The PDK used here is ASAP7 with modified .lib files: the timing, capacitance and power values were changed, while the .lef, .gds and wire RC files are unchanged. All results below are for the modified .lib, and differ from what the original PDK gives.

$ cat src/rtl/l1_mem_arbiter.sv
// l1_mem_arbiter: round-robin arbiter giving an I-cache (port 0) and a D-cache (port 1) one shared memory port
// Ports:
//   clk, reset_n                      clock, asynchronous active-low reset
//   pN_req/we/addr/wdata              request from port N, held until pN_ready or pN_err
//   pN_ready/err                      one-cycle completion / timeout-abort pulse to port N
//   pN_rdata                          last read data returned to port N
//   mem_request/write_enable/address/write_data, mem_ready, mem_response_data   memory side
//   arb_state                         current FSM state (IDLE=0, ISSUE=1, WAIT_DATA=2, RESP=3)
module l1_mem_arbiter #(
    parameter int ADDR_WIDTH     = 32,
    parameter int DATA_WIDTH     = 32,
    parameter int TIMEOUT_CYCLES = 16
) (
    input  logic                  clk,
    input  logic                  reset_n,
    input  logic                  p0_req,
    input  logic                  p0_we,
    input  logic [ADDR_WIDTH-1:0] p0_addr,
    input  logic [DATA_WIDTH-1:0] p0_wdata,
    output logic                  p0_ready,
    output logic                  p0_err,
    output logic [DATA_WIDTH-1:0] p0_rdata,
    input  logic                  p1_req,
    input  logic                  p1_we,
    input  logic [ADDR_WIDTH-1:0] p1_addr,
    input  logic [DATA_WIDTH-1:0] p1_wdata,
    output logic                  p1_ready,
    output logic                  p1_err,
    output logic [DATA_WIDTH-1:0] p1_rdata,
    output logic                  mem_request,
    output logic                  mem_write_enable,
    output logic [ADDR_WIDTH-1:0] mem_address,
    output logic [DATA_WIDTH-1:0] mem_write_data,
    input  logic                  mem_ready,
    input  logic [DATA_WIDTH-1:0] mem_response_data,
    output logic [1:0]            arb_state
);
    localparam int CW = $clog2(TIMEOUT_CYCLES + 1);

    typedef enum logic [1:0] {IDLE, ISSUE, WAIT_DATA, RESP} state_t;

    state_t                r_state, w_next;
    logic                  r_owner, r_we, r_last_grant, r_abort;
    logic [ADDR_WIDTH-1:0] r_addr;
    logic [DATA_WIDTH-1:0] r_wdata, r_p0_rdata, r_p1_rdata;
    logic [CW-1:0]         r_wait_cnt;
    logic                  w_any, w_grant, w_timeout;

    assign w_any     = p0_req | p1_req;
    // on a tie the port that did not win last time goes next
    assign w_grant   = (p0_req & p1_req) ? ~r_last_grant : p1_req;
    // this stalled cycle is the one that brings the wait count up to the limit
    assign w_timeout = !mem_ready && (r_wait_cnt == CW'(TIMEOUT_CYCLES - 1));

    always_comb begin
        w_next = r_state;
        case (r_state)
            IDLE:      w_next = w_any ? ISSUE : IDLE;
            ISSUE:     w_next = mem_ready ? (r_we ? RESP : WAIT_DATA) : (w_timeout ? RESP : ISSUE);
            WAIT_DATA: w_next = RESP;
            default:   w_next = IDLE;
        endcase
    end

    always_ff @(posedge clk or negedge reset_n) begin
        if (!reset_n) begin
            r_state      <= IDLE;
            r_owner      <= 1'b0;
            r_we         <= 1'b0;
            r_addr       <= '0;
            r_wdata      <= '0;
            r_last_grant <= 1'b1;
            r_abort      <= 1'b0;
            r_wait_cnt   <= '0;
            r_p0_rdata   <= '0;
            r_p1_rdata   <= '0;
        end else begin
            r_state <= w_next;
            if (r_state == IDLE && w_any) begin
                r_owner    <= w_grant;
                r_we       <= w_grant ? p1_we : p0_we;
                r_addr     <= w_grant ? p1_addr : p0_addr;
                r_wdata    <= w_grant ? p1_wdata : p0_wdata;
                r_wait_cnt <= '0;
                r_abort    <= 1'b0;
            end
            if (r_state == ISSUE) begin
                if (!mem_ready)
                    r_wait_cnt <= r_wait_cnt + CW'(1);
                r_abort <= w_timeout;
            end
            if (r_state == WAIT_DATA) begin
                if (r_owner)
                    r_p1_rdata <= mem_response_data;
                else
                    r_p0_rdata <= mem_response_data;
            end
            if (r_state == RESP)
                r_last_grant <= r_owner;
        end
    end

    // address/data come straight from the latch, so they hold their last value outside ISSUE
    assign mem_request      = (r_state == ISSUE);
    assign mem_write_enable = (r_state == ISSUE) && r_we;
    assign mem_address      = r_addr;
    assign mem_write_data   = r_wdata;
    assign p0_ready         = (r_state == RESP) && !r_owner && !r_abort;
    assign p0_err           = (r_state == RESP) && !r_owner && r_abort;
    assign p1_ready         = (r_state == RESP) && r_owner && !r_abort;
    assign p1_err           = (r_state == RESP) && r_owner && r_abort;
    assign p0_rdata         = r_p0_rdata;
    assign p1_rdata         = r_p1_rdata;
    assign arb_state        = r_state;
endmodule

$ cat config.mk
export PLATFORM = asap7
export DESIGN_NAME = l1_mem_arbiter
export DESIGN_NICKNAME = d
export VERILOG_FILES = /design/src/rtl/l1_mem_arbiter.sv
export SDC_FILE = /design/constraint.sdc
export NUM_CORES = 1
export LEC_CHECK = 0
export BC_NLDM_LIB_FILES = /design/modified/asap7sc7p5t_AO_RVT_FF_nldm_211120.lib /design/modified/asap7sc7p5t_INVBUF_RVT_FF_nldm_220122.lib /design/modified/asap7sc7p5t_OA_RVT_FF_nldm_211120.lib /design/modified/asap7sc7p5t_SIMPLE_RVT_FF_nldm_211120.lib /design/modified/asap7sc7p5t_SEQ_RVT_FF_nldm_220123.lib
export BUFFER_PORTS_ARGS = -buffer_cell BUFx2_ASAP7_75t_R
export CAP_MARGIN = 10
export CELL_PAD_IN_SITES_DETAIL_PLACEMENT = 1
export CELL_PAD_IN_SITES_GLOBAL_PLACEMENT = 1
export CORE_MARGIN = 2
export CORE_UTILIZATION = 38
export CORNER = BC
export CTS_CLUSTER_SIZE = 12
export DETAILED_ROUTE_END_ITERATION = 6
export GPL_ROUTABILITY_DRIVEN = 0
export PLACE_DENSITY_LB_ADDON = 0.1
export REMOVE_ABC_BUFFERS = 1
export SLEW_MARGIN = 20
export SYNTH_ARGS = -nofsm -noshare
export SYNTH_HDL_FRONTEND = slang
export SYNTH_SLANG_ARGS = --single-unit
$ cat constraint.sdc
# times in ps, capacitances in fF
create_clock -name clk -period 434 [get_ports clk]
set_input_delay 43.4 -clock clk [delete_from_list [all_inputs] [get_ports clk]]
set_output_delay 43.4 -clock clk [all_outputs]
set_load 0.5 [all_outputs]
$ cat asap7_excerpts/config.mk
# Excerpt of asap7/config.mk
# The design's config.mk overrides what is set with ?=.
export DONT_USE_CELLS          = *x1p*_ASAP7* *xp*_ASAP7*
export DONT_USE_CELLS          += SDF* ICG*
export PLACE_DENSITY ?= 0.60
export MIN_ROUTING_LAYER       ?= M2
export MIN_CLK_ROUTING_LAYER   ?= M4
export MAX_ROUTING_LAYER       ?= M7
$ cat asap7_excerpts/tech.lef
# Excerpt of asap7/lef/asap7_tech_1x_201209.lef
LAYER M2
  TYPE ROUTING ;
  DIRECTION HORIZONTAL ;
  WIDTH 0.018 ;
  PITCH 0.045 0.036 ;
END M2
LAYER M3
  TYPE ROUTING ;
  DIRECTION VERTICAL ;
  PITCH 0.036 ;
  WIDTH 0.018 ;
END M3
LAYER M4
  TYPE ROUTING ;
  DIRECTION HORIZONTAL ;
  PITCH 0.048 ;
  WIDTH 0.024 ;
END M4
LAYER M5
  TYPE ROUTING ;
  DIRECTION VERTICAL ;
  PITCH 0.048 ;
  WIDTH 0.024 ;
END M5
LAYER M6
  TYPE ROUTING ;
  DIRECTION HORIZONTAL ;
  PITCH 0.064 ;
  WIDTH 0.032 ;
END M6
LAYER M7
  TYPE ROUTING ;
  DIRECTION VERTICAL ;
  PITCH 0.064 ;
  WIDTH 0.032 ;
  TYPE ROUTING ;
  DIRECTION VERTICAL ;
END M7
# Excerpt of asap7/lef/asap7sc7p5t_28_R_1x_220121a.lef
SITE asap7sc7p5t
  CLASS CORE ;
  SIZE 0.054 BY 0.270 ;
END asap7sc7p5t
$ cat asap7_excerpts/setRC.tcl
# Excerpt of asap7/setRC.tcl
# kohm/um and fF/um, for estimates until the routed wires are extracted.
set_layer_rc -layer M2 -resistance 4.62311E-02 -capacitance 1.84542E-01
set_layer_rc -layer M3 -resistance 3.63251E-02 -capacitance 1.53955E-01
set_layer_rc -layer M4 -resistance 2.03083E-02 -capacitance 1.89434E-01
set_layer_rc -layer M5 -resistance 1.93005E-02 -capacitance 1.71593E-01
set_layer_rc -layer M6 -resistance 1.18619E-02 -capacitance 1.76146E-01
set_layer_rc -layer M7 -resistance 1.25311E-02 -capacitance 1.47030E-01
set_wire_rc -signal -resistance 3.23151E-02 -capacitance 1.73323E-01
set_wire_rc -clock -resistance 5.13971E-02 -capacitance 1.44549E-01
$ cat asap7_excerpts/modified/cells.lib
/* modified .lib: these are not the original PDK's values */
/* Excerpt of the modified library that the flow read. It holds, for a selection of cell families,
   the type with the most total area after synthesis of run 1. Some cells of the worst setup path
   after synthesis of run 1 are included. Some of that path's arcs have their delay table, with only
   the index points near the path's slews and loads. Further tables are examples, with their first
   few index points only. Units and nominal conditions, the same in each file, are given once. Other
   cells, attributes and tables are omitted. */
/* /design/modified/asap7sc7p5t_AO_RVT_FF_nldm_211120.lib (modified) */
library (asap7sc7p5t_AO_RVT_FF_nldm_211120) {
  delay_model : table_lookup;
  capacitive_load_unit (1,ff);
  leakage_power_unit : "1pW";
  time_unit : "1ps";
  voltage_unit : "1V";
  nom_voltage : 0.77;
  lu_table_template (delay_template_7x7_x1) {
    variable_1 : input_net_transition;
    variable_2 : total_output_net_capacitance;
  }
  power_lut_template (power_template_7x7_x1) {
    variable_1 : input_transition_time;
    variable_2 : total_output_net_capacitance;
  }
  cell (AOI22x1_ASAP7_75t_R) {
    area : 0.1458;
    leakage_power () {
      value : 74.8488;
    }
    pin (Y) {
      direction : output;
      function : "(!A1 * !B1) + (!A1 * !B2) + (!A2 * !B1) + (!A2 * !B2)";
      timing () {
        related_pin : "A1";
        timing_sense : negative_unate;
        timing_type : combinational;
        cell_rise (delay_template_7x7_x1) {
          index_1 ("5, 10");
          index_2 ("0.72, 1.44");
          values ( \
            "8.84684, 10.7252", \
            "10.3606, 12.2299" \
          );
        }
      }
      internal_power () {
        related_pin : "B2";
        when : "(!A1 * !A2 * B1)";
        rise_power (power_template_7x7_x1) {
          index_1 ("5, 10, 20");
          index_2 ("0.72, 1.44");
          values ( \
            "0.751726, 0.761275", \
            "0.736644, 0.746466", \
            "0.726881, 0.731843" \
          );
        }
      }
    }
    pin (A1) {
      direction : input;
      capacitance : 1.17493;
      rise_capacitance : 1.17493;
      fall_capacitance : 1.15828;
    }
    pin (A2) {
      direction : input;
      capacitance : 1.30826;
      rise_capacitance : 1.30826;
      fall_capacitance : 1.30784;
    }
    pin (B1) {
      direction : input;
      capacitance : 1.08113;
      rise_capacitance : 1.08041;
      fall_capacitance : 1.08113;
    }
    pin (B2) {
      direction : input;
      capacitance : 1.22359;
      rise_capacitance : 1.20927;
      fall_capacitance : 1.22359;
    }
  }
}
/* /design/modified/asap7sc7p5t_INVBUF_RVT_FF_nldm_220122.lib (modified) */
library (asap7sc7p5t_INVBUF_RVT_FF_nldm_211120) {
  lu_table_template (delay_template_7x7_x1) {
    variable_1 : input_net_transition;
    variable_2 : total_output_net_capacitance;
  }
  power_lut_template (power_template_7x7_x1) {
    variable_1 : input_transition_time;
    variable_2 : total_output_net_capacitance;
  }
  cell (BUFx2_ASAP7_75t_R) {
    area : 0.0729;
    pin (Y) {
      direction : output;
      function : "A";
      timing () {
        related_pin : "A";
        timing_sense : positive_unate;
        timing_type : combinational;
        cell_rise (delay_template_7x7_x1) {
          index_1 ("40, 80");
          index_2 ("5.76, 11.52");
          values ( \
            "29.7469, 38.2832", \
            "35.2116, 43.6847" \
          );
        }
      }
    }
    pin (A) {
      direction : input;
      capacitance : 0.634746;
      rise_capacitance : 0.634746;
      fall_capacitance : 0.634377;
    }
  }
  cell (BUFx3_ASAP7_75t_R) {
    area : 0.08748;
    leakage_power () {
      value : 106.981;
    }
    pin (Y) {
      direction : output;
      function : "A";
    }
    pin (A) {
      direction : input;
      capacitance : 0.762864;
      rise_capacitance : 0.762703;
      fall_capacitance : 0.762864;
    }
  }
  cell (INVx1_ASAP7_75t_R) {
    area : 0.04374;
    leakage_power () {
      value : 27.3976;
    }
    pin (Y) {
      direction : output;
      function : "!A";
      timing () {
        related_pin : "A";
        timing_sense : negative_unate;
        timing_type : combinational;
        cell_rise (delay_template_7x7_x1) {
          index_1 ("40, 80");
          index_2 ("2.88, 5.76");
          values ( \
            "37.5212, 53.565", \
            "50.5068, 72.1058" \
          );
        }
      }
      internal_power () {
        related_pin : "A";
        rise_power (power_template_7x7_x1) {
          index_1 ("5, 10, 20");
          index_2 ("0.72, 1.44");
          values ( \
            "0.196704, 0.202587", \
            "0.189392, 0.192932", \
            "0.191946, 0.193329" \
          );
        }
      }
    }
    pin (A) {
      direction : input;
      capacitance : 0.635856;
      rise_capacitance : 0.635821;
      fall_capacitance : 0.635856;
    }
  }
}
/* /design/modified/asap7sc7p5t_OA_RVT_FF_nldm_211120.lib (modified) */
library (asap7sc7p5t_OA_RVT_FF_nldm_211120) {
  lu_table_template (delay_template_7x7_x1) {
    variable_1 : input_net_transition;
    variable_2 : total_output_net_capacitance;
  }
  cell (OA21x2_ASAP7_75t_R) {
    area : 0.10206;
    leakage_power () {
      value : 93.5305;
    }
    pin (Y) {
      direction : output;
      function : "(A1 * B) + (A2 * B)";
      timing () {
        related_pin : "A1";
        timing_sense : positive_unate;
        timing_type : combinational;
        cell_rise (delay_template_7x7_x1) {
          index_1 ("5, 10, 20");
          index_2 ("1.44, 2.88, 5.76");
          values ( \
            "25.0904, 29.1499, 36.1037", \
            "27.4348, 31.4954, 38.4437", \
            "31.9297, 35.9485, 42.8826" \
          );
        }
      }
    }
    pin (A1) {
      direction : input;
      capacitance : 0.587439;
      rise_capacitance : 0.579614;
      fall_capacitance : 0.587439;
    }
    pin (A2) {
      direction : input;
      capacitance : 0.616065;
      rise_capacitance : 0.616065;
      fall_capacitance : 0.616;
    }
    pin (B) {
      direction : input;
      capacitance : 0.604505;
      rise_capacitance : 0.604505;
      fall_capacitance : 0.597789;
    }
  }
}
/* /design/modified/asap7sc7p5t_SIMPLE_RVT_FF_nldm_211120.lib (modified) */
library (asap7sc7p5t_SIMPLE_RVT_FF_nldm_250407) {
  lu_table_template (delay_template_7x7) {
    variable_1 : input_net_transition;
    variable_2 : total_output_net_capacitance;
  }
  cell (AND3x1_ASAP7_75t_R) {
    area : 0.08748;
    cell_leakage_power : 32.2411;
    leakage_power () {
      value : 32.2411;
    }
    pin (Y) {
      direction : output;
      function : "(A * B * C)";
      timing () {
        related_pin : "B";
        timing_sense : positive_unate;
        timing_type : combinational;
        cell_rise (delay_template_7x7) {
          index_1 ("20, 40");
          index_2 ("0.72, 1.44");
          values ( \
            "30.1521, 34.1737", \
            "34.3104, 38.4406" \
          );
        }
      }
    }
    pin (A) {
      direction : input;
      capacitance : 0.731721;
      rise_capacitance : 0.730713;
      fall_capacitance : 0.731721;
    }
    pin (B) {
      direction : input;
      capacitance : 0.685941;
      rise_capacitance : 0.685941;
      fall_capacitance : 0.673429;
    }
    pin (C) {
      direction : input;
      capacitance : 0.722867;
      rise_capacitance : 0.722867;
      fall_capacitance : 0.709495;
    }
  }
  cell (NAND2x1_ASAP7_75t_R) {
    area : 0.08748;
    cell_leakage_power : 72.2926;
    leakage_power () {
      value : 72.2926;
    }
    pin (Y) {
      direction : output;
      function : "(!A) + (!B)";
      timing () {
        related_pin : "A";
        timing_sense : negative_unate;
        timing_type : combinational;
        cell_rise (delay_template_7x7) {
          index_1 ("5, 10");
          index_2 ("0.72, 1.44");
          values ( \
            "11.7875, 14.8309", \
            "14.2788, 17.3405" \
          );
        }
      }
    }
    pin (A) {
      direction : input;
      capacitance : 1.06819;
      rise_capacitance : 1.06819;
      fall_capacitance : 1.03486;
    }
    pin (B) {
      direction : input;
      capacitance : 1.06974;
      rise_capacitance : 1.06815;
      fall_capacitance : 1.06974;
    }
  }
  cell (NOR2x1_ASAP7_75t_R) {
    area : 0.08748;
    cell_leakage_power : 25.2301;
    leakage_power () {
      value : 25.2301;
    }
    pin (Y) {
      direction : output;
      function : "(!A * !B)";
      timing () {
        related_pin : "A";
        timing_sense : negative_unate;
        timing_type : combinational;
        cell_rise (delay_template_7x7) {
          index_1 ("5, 10");
          index_2 ("0.72, 1.44");
          values ( \
            "6.79579, 8.68784", \
            "8.01646, 9.9689" \
          );
        }
      }
    }
    pin (A) {
      direction : input;
      capacitance : 1.12212;
      rise_capacitance : 1.08433;
      fall_capacitance : 1.12212;
    }
    pin (B) {
      direction : input;
      capacitance : 1.13732;
      rise_capacitance : 1.13732;
      fall_capacitance : 1.1353;
    }
  }
  cell (OR3x1_ASAP7_75t_R) {
    area : 0.08748;
    cell_leakage_power : 37.1314;
    leakage_power () {
      value : 37.1314;
    }
    pin (Y) {
      direction : output;
      function : "(A) + (B) + (C)";
      timing () {
        related_pin : "A";
        timing_sense : positive_unate;
        timing_type : combinational;
        cell_rise (delay_template_7x7) {
          index_1 ("5, 10");
          index_2 ("0.72, 1.44, 2.88");
          values ( \
            "10.0854, 12.1868, 16.1255", \
            "11.5061, 13.6102, 17.5564" \
          );
        }
      }
    }
    pin (A) {
      direction : input;
      capacitance : 0.83673;
      rise_capacitance : 0.83673;
      fall_capacitance : 0.835158;
    }
    pin (B) {
      direction : input;
      capacitance : 0.784879;
      rise_capacitance : 0.769869;
      fall_capacitance : 0.784879;
    }
    pin (C) {
      direction : input;
      capacitance : 0.827223;
      rise_capacitance : 0.810449;
      fall_capacitance : 0.827223;
    }
  }
  cell (TIEHIx1_ASAP7_75t_R) {
    area : 0.04374;
    cell_leakage_power : 0.709174;
    leakage_power () {
      value : 0.709174;
    }
    pin (H) {
      direction : output;
      function : "1";
    }
  }
  cell (XOR2x2_ASAP7_75t_R) {
    area : 0.16038;
    cell_leakage_power : 160.874;
    leakage_power () {
      value : 160.874;
    }
    pin (Y) {
      direction : output;
      function : "(A * !B) + (!A * B)";
      timing () {
        related_pin : "A";
        timing_sense : non_unate;
        timing_type : combinational;
        cell_rise (delay_template_7x7) {
          index_1 ("5, 10, 20");
          index_2 ("1.44, 2.88");
          values ( \
            "28.3998, 31.5782", \
            "30.2038, 33.3873", \
            "33.3412, 36.5274" \
          );
        }
      }
    }
    pin (A) {
      direction : input;
      capacitance : 1.31449;
      rise_capacitance : 1.21271;
      fall_capacitance : 1.31449;
    }
    pin (B) {
      direction : input;
      capacitance : 1.4279;
      rise_capacitance : 1.4279;
      fall_capacitance : 1.41926;
    }
  }
}
/* /design/modified/asap7sc7p5t_SEQ_RVT_FF_nldm_220123.lib (modified) */
library (asap7sc7p5t_SEQ_RVT_FF_nldm_220123) {
  lu_table_template (delay_template_7x7) {
    variable_1 : input_net_transition;
    variable_2 : total_output_net_capacitance;
  }
  power_lut_template (passive_power_template_7x1) {
    variable_1 : input_transition_time;
  }
  cell (DFFASRHQNx1_ASAP7_75t_R) {
    area : 0.37908;
    leakage_power () {
      value : 144.91;
    }
    pin (QN) {
      direction : output;
      function : "IQN";
      timing () {
        related_pin : "CLK";
        timing_sense : non_unate;
        timing_type : rising_edge;
        cell_fall (delay_template_7x7) {
          index_1 ("5, 10, 20");
          index_2 ("1.44, 2.88, 5.76, 11.52");
          values ( \
            "61.4699, 71.07, 85.7126, 109.327", \
            "63.8064, 73.4076, 88.0458, 111.659", \
            "68.0563, 77.6706, 92.3096, 115.919" \
          );
        }
      }
    }
    pin (CLK) {
      direction : input;
      capacitance : 0.447805;
      rise_capacitance : 0.447805;
      fall_capacitance : 0.447633;
      internal_power () {
        when : "(!D * !RESETN * !SETN * !QN)";
        rise_power (passive_power_template_7x1) {
          index_1 ("5, 10, 20");
          values ( \
            "0.46161, 0.454931, 0.448461" \
          );
        }
      }
    }
    pin (D) {
      direction : input;
      capacitance : 0.554852;
      rise_capacitance : 0.554852;
      fall_capacitance : 0.552255;
    }
    pin (RESETN) {
      direction : input;
      capacitance : 0.714589;
      rise_capacitance : 0.714589;
      fall_capacitance : 0.71227;
    }
    pin (SETN) {
      direction : input;
      capacitance : 1.03637;
      rise_capacitance : 1.03428;
      fall_capacitance : 1.03637;
    }
    ff (IQN,IQNN) {
      clear : "!SETN";
      clocked_on : "CLK";
      next_state : "!D";
      preset : "!RESETN";
    }
  }
}
(results with the modified .lib)
## After elaboration in Yosys (flattened, before gate mapping)

Cells that the tools add are included.

| storage, ports and cells | value |
|---|---|
| memories kept | 0 |
| memory bits (writable) | 0 |
| latch bits | 0 |
| bits in read-only memories | 0 |
| word-level logic and storage cells | 49 |
| bits in registers | 139 |
| output and inout port bits | 136 |
| input port bits | 167 |

| operators by class | value |
|---|---|
| equality and inequality tests | 4 |
| add/subtract/negate cells | 1 |
| reduce and logical (&&, ||, !) cells | 16 |
| multipliers | 0 |
| order comparisons | 0 |
| mux-type cells | 14 |
| divide/modulo/power cells | 0 |
| bitwise gates (word level) | 4 |
| shift operators | 0 |

Operator list:

| kind | number |
|---|---|
| two-way mux 32 bit | 2 |
| two-way mux 5 bit | 3 |
| logical AND 1 bit | 9 |
| two-way mux 1 bit | 6 |
| case mux 2 bit (3 select lines) | 1 |
| adder 5 x 1 -> 5 bit, second input constant | 1 |
| equality test 5 x 4 -> 1 bit, second input constant | 1 |
| equality test 2 bit, second input constant | 2 |
| two-way mux 2 bit | 2 |
| AND reduction 2 bit | 2 |
| zero test 1 bit | 3 |
| equality test 2 x 1 -> 1 bit, second input constant | 1 |
| zero test 2 bit | 1 |
| inverter 1 bit | 2 |
| nonzero test 2 bit | 1 |
| AND 1 bit | 1 |
| OR 1 bit | 1 |

## Longest topological paths before layout

Gate-level depths: netlist of run 1.

| depth | value |
|---|---|
| depth in word-level cells | 5 |
| gate-level depth with buffers | 7 |
| gate-level depth less buffers | 4 |

## Worst setup path before layout of run 1

Ideal clock, no wire load.

| timing path | value |
|---|---|
| kind | reg-to-output |
| start point | register r_owner |
| end point | output p1_ready |
| stages on the path, launching flop included | 4 |
| setup slack | 190.6 ps |
| arrival time | 200.0 ps |
| required time | 390.6 ps |
| buffers on the path | 1 |
| path through | DFFASRHQNx1 > INVx1 > BUFx2 > AND3x1 |

| on the way | value |
|---|---|
| cells in the longest elaborated chain, start to end | 2 |

Ends and longest elaborated chain:

| item | RTL line | RTL |
|---|---|---|
| from (decl) | 43 | `logic r_owner, r_we, r_last_grant, r_abort;` |
| from (signal assigned) | 80 | `r_owner <= w_grant;` |
| logical AND 1 bit (2 in a row) | 110 | `assign p1_ready = (r_state == RESP) && r_owner && !r_abort;` |
| to (decl) | 27 | `output logic p1_ready,` |

Every way passes these cells.

## Worst setup path in the final report of run 1

| timing path | value |
|---|---|
| start point | register r_state[0] (netlist: arb_state[0]) |
| end point | register r_wdata[2] (netlist: mem_write_data[2]) |

| on the way | value |
|---|---|
| cells in the longest elaborated chain, start to end | 2 |

Ends and longest elaborated chain:

| item | RTL line | RTL |
|---|---|---|
| from (decl) | 42 | `state_t r_state, w_next;` |
| from (signal assigned) | 78 | `r_state <= w_next;` |
| zero test 2 bit | 79 | `if (r_state == IDLE && w_any) begin` |
| logical AND 1 bit | 79 |  |
| to (signal assigned) | 83 | `r_wdata <= w_grant ? p1_wdata : p0_wdata;` |
| to (decl) | 45 | `logic [DATA_WIDTH-1:0] r_wdata, r_p0_rdata, r_p1_rdata;` |

Every way passes these cells.
A chain may end at the register's enable or synchronous reset.

## Cells and area after synthesis of run 1, for the excerpt's cell types

Cells by type:

| library cell | number | area of all instances (um^2) |
|---|---|---|
| DFFASRHQNx1 | 139 | 52.692 |
| AOI22x1 | 65 | 9.477 |
| INVx1 | 137 | 5.992 |
| NAND2x1 | 67 | 5.861 |
| NOR2x1 | 37 | 3.237 |
| AND3x1 | 35 | 3.062 |
| BUFx3 | 27 | 2.362 |
| BUFx2 | 15 | 1.094 |
| OA21x2 | 5 | 0.510 |
| OR3x1 | 4 | 0.350 |
| XOR2x2 | 1 | 0.160 |
| TIEHIx1 | 1 | 0.044 |
| types not in the excerpt (17) | 159 | 17.467 |
| all cells | 692 | 102.308 |

## Worst setup path after synthesis of run 1, arc by arc

Ideal clock, no wire load.

| launch | value |
|---|---|
| kind | reg-to-output |
| clock arrival at the launching flip-flop | 0.0 ps |

Arc by arc:

| library cell | pins | transitions | input slew (ps) | load (fF) | arc delay (ps) | output arrival (ps) |
|---|---|---|---|---|---|---|
| DFFASRHQNx1 | CLK -> QN | rise -> fall | 0.0 | 5.55 | 82.3 | 82.3 |
| INVx1 | A -> Y | fall -> rise | 60.0 | 4.10 | 52.0 | 134.3 |
| BUFx2 | A -> Y | rise -> rise | 65.8 | 7.14 | 35.3 | 169.6 |
| AND3x1 | B -> Y | rise -> rise | 27.4 | 0.50 | 30.5 | 200.0 |

| at the end point | value |
|---|---|
| arrival time | 200.0 ps |
| required time | 390.6 ps |
| setup slack | 190.6 ps |

(results with the modified .lib)
==> impl_metrics.yaml, run 1 <==
run_status:
  outcome: "complete, but fails checks"
  violations: "hold timing"
drt:
  wire_per_inst_um: 2.274
  drt_first_iter_violations: 170
  vias: 9404
  ant_nets: 0
  firstDrtPassIters: 4
  drc: 0
  wirelength_um: 3482
  vias_per_cell: 6.142
clocking:
  cts_root_buf: "BUFx4"
  cts_sinks: 139
  clockBufferDepth: 2
  numCtsBuffers: 17
  cts_tree: "built"
  insertion_delay_ps: 71
  htreeDepth: 4
  cts_resized: 0
  cts.clk_slew.worst_paths_ps: 17
synthesis:
  yosysSeqAreaShare_pct: 51.50
  postSynthAreaPerCell_um2: 0.1478
  netlist_area_um2: 102.3
  yosys_warnings: 1
  syn_inst: 692
  synth_seq_cells: 139
  netlist_top_cells_area: "DFFASRHQNx1 52%, AOI22x1 9.3%, AOI21x1 7.5%"
  synth_xor_area_share_pct: 0.1568
  netlist-cell-type-count: 29
  synth_top_area_share_pct: 51.50
  synth_comb_area_leader: "compound AO/OA/AOI/OAI gates"
  synth_fa_ha_area_share_pct: 0
  synth_compound_area_share_pct: 24.27
  yosys.area.top_type: "DFFASRHQNx1"
  yosys.area_share.simple_pct: 13.37
global_routing:
  grt_pass1_vias: 8915
  grt-ovfl-total: 0
  grt_pass1_wl_um: 5016
  grt_max_degree: 78
  track_usage_pct: 9.520
floorplanning:
  core_um2: 264.2
  fp.dieH_um: 20.41
  num_rows: 60
  die_area_um2: 416.5
  start_util_pct: 38.73
  num_io_pins: 303
  die_w_um: 20.41
timing:
  hold_violations: 5
  fin_crit_ps: 340.5
  setup_ws_ps: 93.49
  fmax_mhz: 2937
  setup_viol: 0
  skew_ps: 4.771
  tightest_slew_ps: 258.3
  final_max_slew_viol_count: 0
  slew_headroom_pct: 19.29
  whs_ps: -13.36
  fin_crit_sh_pct: 78.46
  setup_tns_ps: 0
  rsz0062_at_grt: "false"
setup_path:
  worstPathRequired_ps: 483
  cp_max_fo: 42
  cp-end-kind: "flip-flop"
  crit_type: "flip-flop to flip-flop"
  reg2reg_depth: 5
  cp.arrival_ps: 389
  startpoint_type: "flip-flop"
finish:
  multiInputGateArea_um2: 38.81
  fin_nets: 1566
  nFillCells: 2099
  seqCellArea_um2: 52.69
  antenna_cells: 0
  utilization_pct: 59.39
  syn_to_final_growth_pct: 53.37
  drive_gt1_share_pct: 47.84
  stdcell_area_um2: 156.9
  final_cells: 1531
placement:
  port_buffers: 302
  place_area_um2: 130.9
  numPlacedInstances: 1218
  post-dp-hpwl_um: 2251
  pre_cts_slack_ps: 123.5
power:
  power_switching_mw: 1.023
  seqPwrFrac_pct: 37.0
  p_total_mw: 3.541
  cellPowerDensity_nw_per_um2: 22570
  p_sw_share_pct: 28.88
  pwr-share-clk_pct: 17.7
  p_int_mw: 2.519
  p_leak_nw: 57.16
  p_comb_share_pct: 45.3
  peakVddDrop_uv: 7220
run:
  drv_cap: 0
worst_hold_path:
  hp-class: "input pin to async pin"
-- what timing repair did --
action | 4_1_cts | 5_1_grt
hold buffers | 252 | 30
setup buffers | 0 | 0
endpoints found under the hold margin | 166 | 60
-- synth_stat cells, drive strengths merged --
library cell / count
DFFASRHQN: 139
INV: 139
AO21: 69
NAND2: 67
AOI21: 66
AOI22: 65
BUF: 47
NOR2: 37
AND3: 36
OA21: 5
AND2: 4
OAI21: 4
OR3: 4
OA211: 2
OR2: 2
AND4: 1
NAND3: 1
OR4: 1
OR5: 1
TIEHI: 1
XOR2: 1
-- cell type report --
type                    instances  share of cell area, %
multi-input cells             366                  24.74
inverters                     139                  3.986
tie cells                     139                  3.875
well taps                     120                  2.230
flip-flops and latches        139                  33.58
clock inverters                 8                 0.4460
repair buffers                597                  28.09
clock buffers                  23                  3.057
-- flip-flops by register name, indices dropped and copies added (netlist names) --
signal and flops:
arb_state 2, r_wait_cnt 5, r_last_grant 1, r_we 1
p1_rdata 32, r_owner 1, p0_rdata 32, r_abort 1
mem_write_data 32, mem_address 32
-- path summary, 6_finish.rpt --
kind | start | endpoint | slack (ps)
min in group clk | p0_wdata[21] | mem_write_data[21] | 2
max reg2reg | arb_state[0] | mem_write_data[2] | 93
min reg2reg | r_wait_cnt[4] | r_wait_cnt[4] | 64
min | reset_n | mem_write_data[3] | -13
max | arb_state[0] | mem_write_data[2] | 93
max in group asynchronous | reset_n | r_last_grant | 294
-- layout by cell type (no fill, tap or decap), types with 4 or more instances in the layout --
master	instances
OAI21x1	4
BUFx16f	4
INVx1	137
AO21x2	28
AO21x1	41
NOR2x1	37
AND3x1	34
AOI22x1	65
BUFx2	585
DFFASRHQNx1	139
BUFx3	8
NAND2x1	67
AOI21x1	66
BUFx10	16
BUFx6f	6
OA21x2	5
TIEHIx1	139
OR3x1	4
-- worst max-delay path: stages (launching register included) --
cell and delay, ps:
DFFASRHQNx1 111, NAND3x2 81, BUFx6f 44, AOI21x1 19, AOI22x1 13, BUFx2 19
-- cells by family (layout without fill, tap and decap cells) --
kind of cell	count (synthesis)	count (layout)
other cells	1	139
buf+inv	186	767
flops	139	139
simple gates	154	154
compound gates	211	211
xor+xnor	1	1
-- per-layer routing --
metal	vias to the layer above	GRT usage, %	routed length [um]
M3	679	17.37	1562
M4	165	6.799	535
M2	5061	19.51	1174
M1	3499	-	-
M5	0	3.627	209
M7	-	0	0
M6	0	0	0
-- power groups by stage --
stage          sequential [mW]  clock (mW)  combinational (mW)
2_1_floorplan             1.28           0                1.23
3_3_place_gp              1.32           0                1.32
3_5_place_dp              1.32           0                1.34
4_1_cts                   1.31       0.633                1.58
5_1_grt                   1.32       0.647                1.68
6_report                  1.31       0.626                1.60
Power figures use the tool's default switching activity.
==> inputs of run 2 (changes only) <==
--- a/config.mk
+++ b/config.mk
@@ -11,7 +11,7 @@
 export CELL_PAD_IN_SITES_DETAIL_PLACEMENT = 1
 export CELL_PAD_IN_SITES_GLOBAL_PLACEMENT = 1
 export CORE_MARGIN = 2
-export CORE_UTILIZATION = 38
+export CORE_UTILIZATION = 36
 export CORNER = BC
 export CTS_CLUSTER_SIZE = 12
 export DETAILED_ROUTE_END_ITERATION = 6
==> constraint.sdc (replaced) <==
# times in ps, capacitances in fF
create_clock -name clk -period 295 [get_ports clk]
set_input_delay 29.5 -clock clk [delete_from_list [all_inputs] [get_ports clk]]
set_output_delay 29.5 -clock clk [all_outputs]
set_load 0.5 [all_outputs]
(results with the modified .lib)
==> run 2 against run 1 <==
The flow now finishes without violations. Sequential power is 47% higher. Combinational power up 73%. Global-route usage is essentially flat. Clock skew decreased by 1.2 ps. Flip-flop and latch count stayed put. Maximum frequency grew 23%. Largest power group unchanged. Core utilization is 2.2 points higher. Sequential share of layout area down 2.7 points. Critical endpoint is now mem_write_data[20]. Non-clock buffer count rose by 186. Design area is 8.6% higher. Via count grew 14%. Largest cell class is now buffers.
==> impl_metrics.yaml, run 2 (synthesized netlist as in run 1, its figures left out) <==
run_status:
  outcome: "completed"
power:
  cellPowerDensity_nw_per_um2: 32340
  p_leak_nw: 64.40
  peakVddDrop_uv: 7675
setup_path:
  r2r_setup_slack_ps: 19
  reg2reg_depth: 8
  cp.arrival_ps: 326
  worstPathRequired_ps: 344
  crit_type: "flip-flop to flip-flop"
  cp_max_fo: 30
  cp-end-kind: "flip-flop"
  cpPeakStageDelay_ps: 66
  crit_chain: "BUFx3 -> NAND3x2 -> BUFx6f -> BUFx6f -> AOI21x1 -> BUFx2 -> AOI22x1 -> BUFx2"
  worst_path_max_delay_cell: "DFFASRHQNx1"
  startpoint_type: "flip-flop"
clocking:
  cts_tree: "built"
  insertion_delay_ps: 70
  numCtsBuffers: 17
  clockBufferDepth: 2
  cts_sinks: 139
  cts.clk_slew.worst_paths_ps: 13
  cts_root_buf: "BUFx4"
  cts_setup_buffers: 0
  htreeDepth: 4
finish:
  nFillCells: 2333
  layout_commonest_cell: "BUFx2"
  final_cells: 1720
  syn_to_final_growth_pct: 66.57
  fin_nets: 1752
  drive_gt1_share_pct: 54.01
  multiInputGateArea_um2: 38.81
  layout_common_cells: "761 x BUFx2, 139 x DFFASRHQNx1, 139 x TIEHIx1"
  seqCellArea_um2: 52.69
  antenna_cells: 0
drt:
  firstDrtPassIters: 3
  vias: 10690
  ant_nets: 0
  drt_first_iter_violations: 218
  wirelength_um: 4209
  wire_per_inst_um: 2.447
  drc: 0
  vias_per_cell: 6.215
global_routing:
  grt_max_degree: 67
  grt_pass1_wl_um: 5204
  track_usage_pct: 9.556
  grt_pass1_vias: 9151
  grt-ovfl-total: 0
timing:
  fin_crit_ps: 276.1
  setup_viol: 0
  final_max_slew_viol_count: 0
  setup_tns_ps: 0
  hold_violations: 0
  slew_headroom_pct: 30.92
  tightest_slew_ps: 221.1
  skew_ps: 3.589
  whs_ps: 2.469
  rsz0062_at_grt: "false"
  fmax_mhz: 3622
  fin_crit_sh_pct: 93.59
placement:
  post-dp-hpwl_um: 2319
  numPlacedInstances: 1229
  port_buffers: 302
run:
  drv_cap: 0
floorplanning:
  die_w_um: 20.86
  num_io_pins: 303
  num_rows: 61
  fp.dieH_um: 20.86
  start_util_pct: 36.99
  die_area_um2: 435.0
  core_um2: 276.6
worst_hold_path:
  hp-class: "input pin to flip-flop"
  whs_path_depth: 5
==> run 2: critical path: cells and delay by family, from the launching register on <==
family / cells / cell delay (ps)
AND/OR/NAND/NOR: 1 / 22
buffers and inverters: 5 / 119
AO/OA/AOI/OAI: 2 / 27
flip-flops: 1 / 66
==> run 2: worst paths after layout <==
kind | to | from
worst max-delay path | mem_write_data[20] | arb_state[1]
worst min-delay path | mem_address[4] | p0_addr[4]
worst max register to register | mem_write_data[20] | arb_state[1]
worst min register to register | r_wait_cnt[4] | r_wait_cnt[4]
max in group asynchronous | mem_address[3] | reset_n
min in group asynchronous | p1_rdata[31] | reset_n
==> run 2: through the flow <==
step           worst slack [ps]  util [%]  cell area, um^2  total power [mW]
2_1_floorplan            -800.9         -            103.7             3.438
3_3_place_gp              56.03     47.76            132.1             3.925
3_5_place_dp              52.46     47.76            132.1             3.940
4_1_cts                  0.2215     56.24            155.6             5.193
5_1_grt                   7.172     61.61            170.4             5.670
6_report                  18.91     61.61            170.4             5.511
==> run 2: metal layers <==
| layer | share of wire, % | vias to the layer above | global-route usage, % | wire length, um |
|---|---|---|---|---|
| M1 | - | 3872 | - | - |
| M2 | 31 | 5781 | 19.13 | 1311 |
| M3 | 49 | 847 | 17.91 | 2050 |
| M4 | 15 | 187 | 6.540 | 618 |
| M5 | 5.4 | 2 | 3.810 | 228 |
| M6 | 0 | 0 | 0 | 0 |
| M7 | 0 | - | 0 | 0 |
==> run 2: what timing repair did <==
item / CTS / global route
cloned: 0 / 0
hold endpoints to repair: 183 / 96
endpoints found under the setup margin: 1 / 1
gates resized for setup: 2 / 3
hold buffers: 256 / 203
==> run 2: report_power, final <==
| part | internal (mW) | total (mW) | switching, mW |
|---|---|---|---|
| Clock | 0.521 | 0.810 | 0.289 |
| Combinational | 1.67 | 2.77 | 1.10 |
| Sequential | 1.68 | 1.93 | 0.248 |
==> run 2: cell type report <==
class                   count  share of cell area, %
clock buffers              21                  2.344
clock inverters            11                 0.4535
inverters                 139                  3.679
multi-input cells         366                  22.78
flip-flops and latches    139                  30.92
well taps                 122                  2.088
tie cells                 139                  3.568
repair buffers            783                  34.17
==> inputs of run 3 (changes only) <==
--- a/config.mk
+++ b/config.mk
@@ -13,6 +13,7 @@
 export CORE_MARGIN = 2
 export CORE_UTILIZATION = 36
 export CORNER = BC
+export CTS_BUF_LIST = BUFx8_ASAP7_75t_R BUFx16f_ASAP7_75t_R
 export CTS_CLUSTER_SIZE = 12
 export DETAILED_ROUTE_END_ITERATION = 6
 export GPL_ROUTABILITY_DRIVEN = 0
(results with the modified .lib)
==> run 3 against run 2 <==
Setup slack got worse by 5.8 ps. Via count down 3.8%. Hold slack worse by 1.2 ps. Power up 4.4%. Clock skew is 1.8 ps higher. Wire length fell by 4.6%. Critical path depth decreased by 2. Non-clock buffer count shrank 49. Clock power is 40% higher. Maximum frequency down 2.0%. Flip-flop and latch count stayed put. Critical endpoint is now p0_rdata[10]. Largest cell class unchanged.
==> impl_metrics.yaml, run 3 (synthesized netlist as in run 1, its figures left out) <==
timing:
  fmax_mhz: 3548
  fin_crit_sh_pct: 95.55
  slew_headroom_pct: 30.18
  setup_viol: 0
  final_max_slew_viol_count: 0
  skew_ps: 5.341
  setup_ws_ps: 13.14
  rsz0062_at_grt: "false"
  tightest_slew_ps: 223.4
  hold_violations: 0
  fin_crit_ps: 281.9
clocking:
  htreeDepth: 4
  cts_sinks: 139
  cts.clk_slew.worst_paths_ps: 10
  cts_root_buf: "BUFx8"
  numCtsBuffers: 17
  insertion_delay_ps: 68
  cts_tree: "built"
  cts_setup_buffers: 0
  clockBufferDepth: 2
placement:
  pre_cts_slack_ps: 52.46
  port_buffers: 302
  post-dp-hpwl_um: 2319
setup_path:
  worst_path_max_delay_cell: "DFFASRHQNx1"
  crit_type: "flip-flop to flip-flop"
  cp_max_fo: 64
  worstPathRequired_ps: 340
  cp-end-kind: "flip-flop"
  startpoint_type: "flip-flop"
  cpPeakStageDelay_ps: 65
  reg2reg_depth: 6
  r2r-end: "p0_rdata[10]"
  r2r-start: "arb_state[1]"
  cp.arrival_ps: 327
  r2r_setup_slack_ps: 13
  crit_chain: "BUFx3 -> INVx11 -> AND3x2 -> BUFx6f -> AO21x2 -> BUFx2"
drt:
  vias_per_cell: 6.151
  drc: 0
  wirelength_m2_um: 1319
  wire_per_inst_um: 2.402
  wl_m3_um: 1903
  ant_nets: 0
  wirelength_um: 4014
  vias: 10280
  drt_first_iter_violations: 201
  route.m4.wl_um: 563
  firstDrtPassIters: 4
finish:
  layout_commonest_cell: "BUFx2"
  layout_common_cells: "711 x BUFx2, 139 x DFFASRHQNx1, 139 x TIEHIx1"
  antenna_cells: 0
  syn_to_final_growth_pct: 65.24
  fin_nets: 1703
  drive_gt1_share_pct: 52.68
  utilization_pct: 61.12
run:
  drv_cap: 0
global_routing:
  groute.layer.m4.usage_pct: 6.799
  grt_pass1_vias: 9158
  track_usage_pct: 9.363
  m3_usage_pct: 17.25
  grt_pass1_wl_um: 5124
  grt_use_m2_pct: 18.55
  grt-ovfl-total: 0
  grt_max_degree: 67
  busiest_layer: "M2"
worst_hold_path:
  hp-class: "input pin to async pin"
power:
  cellPowerDensity_nw_per_um2: 34050
  peakVddDrop_uv: 9416
  p_leak_nw: 64.64
floorplanning:
  num_rows: 61
  fp.dieH_um: 20.86
  die_w_um: 20.86
  die_area_um2: 435.0
  num_io_pins: 303
  start_util_pct: 36.99
  core_um2: 276.6
run_status:
  outcome: "completed"
run 3: final cells by class:
type                    count  area (um^2)
inverters                 139        6.255
flip-flops and latches    139        52.69
repair buffers            734        54.63
fillers                  2242        107.5
multi-input cells         366        39.05
well taps                 122        3.558
clock inverters            12       0.8165
clock buffers              20        5.978
tie cells                 139        6.080
run 3: where the power goes:
group | internal [mW] | switching, mW | leakage (nW)
clock network | 0.793 | 0.333 | 5.36
registers | 1.68 | 0.245 | 12.4
logic | 1.63 | 1.07 | 46.9
total | 4.11 | 1.65 | 64.6
run 3: critical path: cells and delay by family, from the launching register on:
kind	cells	cell delay [ps]
simple gates	1	35
compound gates	1	32
buf+inv	4	81
flops	1	65
run 3: worst max-delay path by stage:
stage	start	end	slack, ps	depth (start not counted)
after floorplan	arb_state[1]	r_wait_cnt[2]	-801	3
after global placement	arb_state[1]	p0_rdata[13]	56	5
after detailed placement	arb_state[1]	p0_rdata[10]	52	5
after CTS	r_owner	p1_ready	2	4
after global routing	r_owner	p1_ready	2	4
final	arb_state[1]	p0_rdata[10]	13	6
run 3: routing by layer:
| layer | share of wire, % | vias up |
|---|---|---|
| M3 | 47 | 763 |
| M6 | 0 | 0 |
| M4 | 14 | 174 |
| M2 | 33 | 5568 |
| M7 | 0 | - |
| M1 | - | 3774 |
| M5 | 5.7 | 0 |
run 3: through the flow:
stage          TNS [ps]  instances  area (um^2)  hold slack (ps)  power [mW]
4_1_cts               0       1516        157.5           -28.11       5.504
5_1_grt               0       1671        169.1           0.5865       5.921
3_3_place_gp          0       1229        132.1            32.93       3.925
2_1_floorplan    -56242        783        103.7           -9.703       3.438
3_5_place_dp          0       1229        132.1            31.88       3.940
6_report              0       1671        169.1            1.223       5.756
run 3: repair_timing:
| action | in CTS | in global routing |
|---|---|---|
| cloned | 0 | 0 |
| hold buffers | 255 | 155 |
| gates resized for setup | 1 | 6 |
| endpoints found under the hold margin | 179 | 69 |
| endpoints found under the setup margin | 1 | 11 |
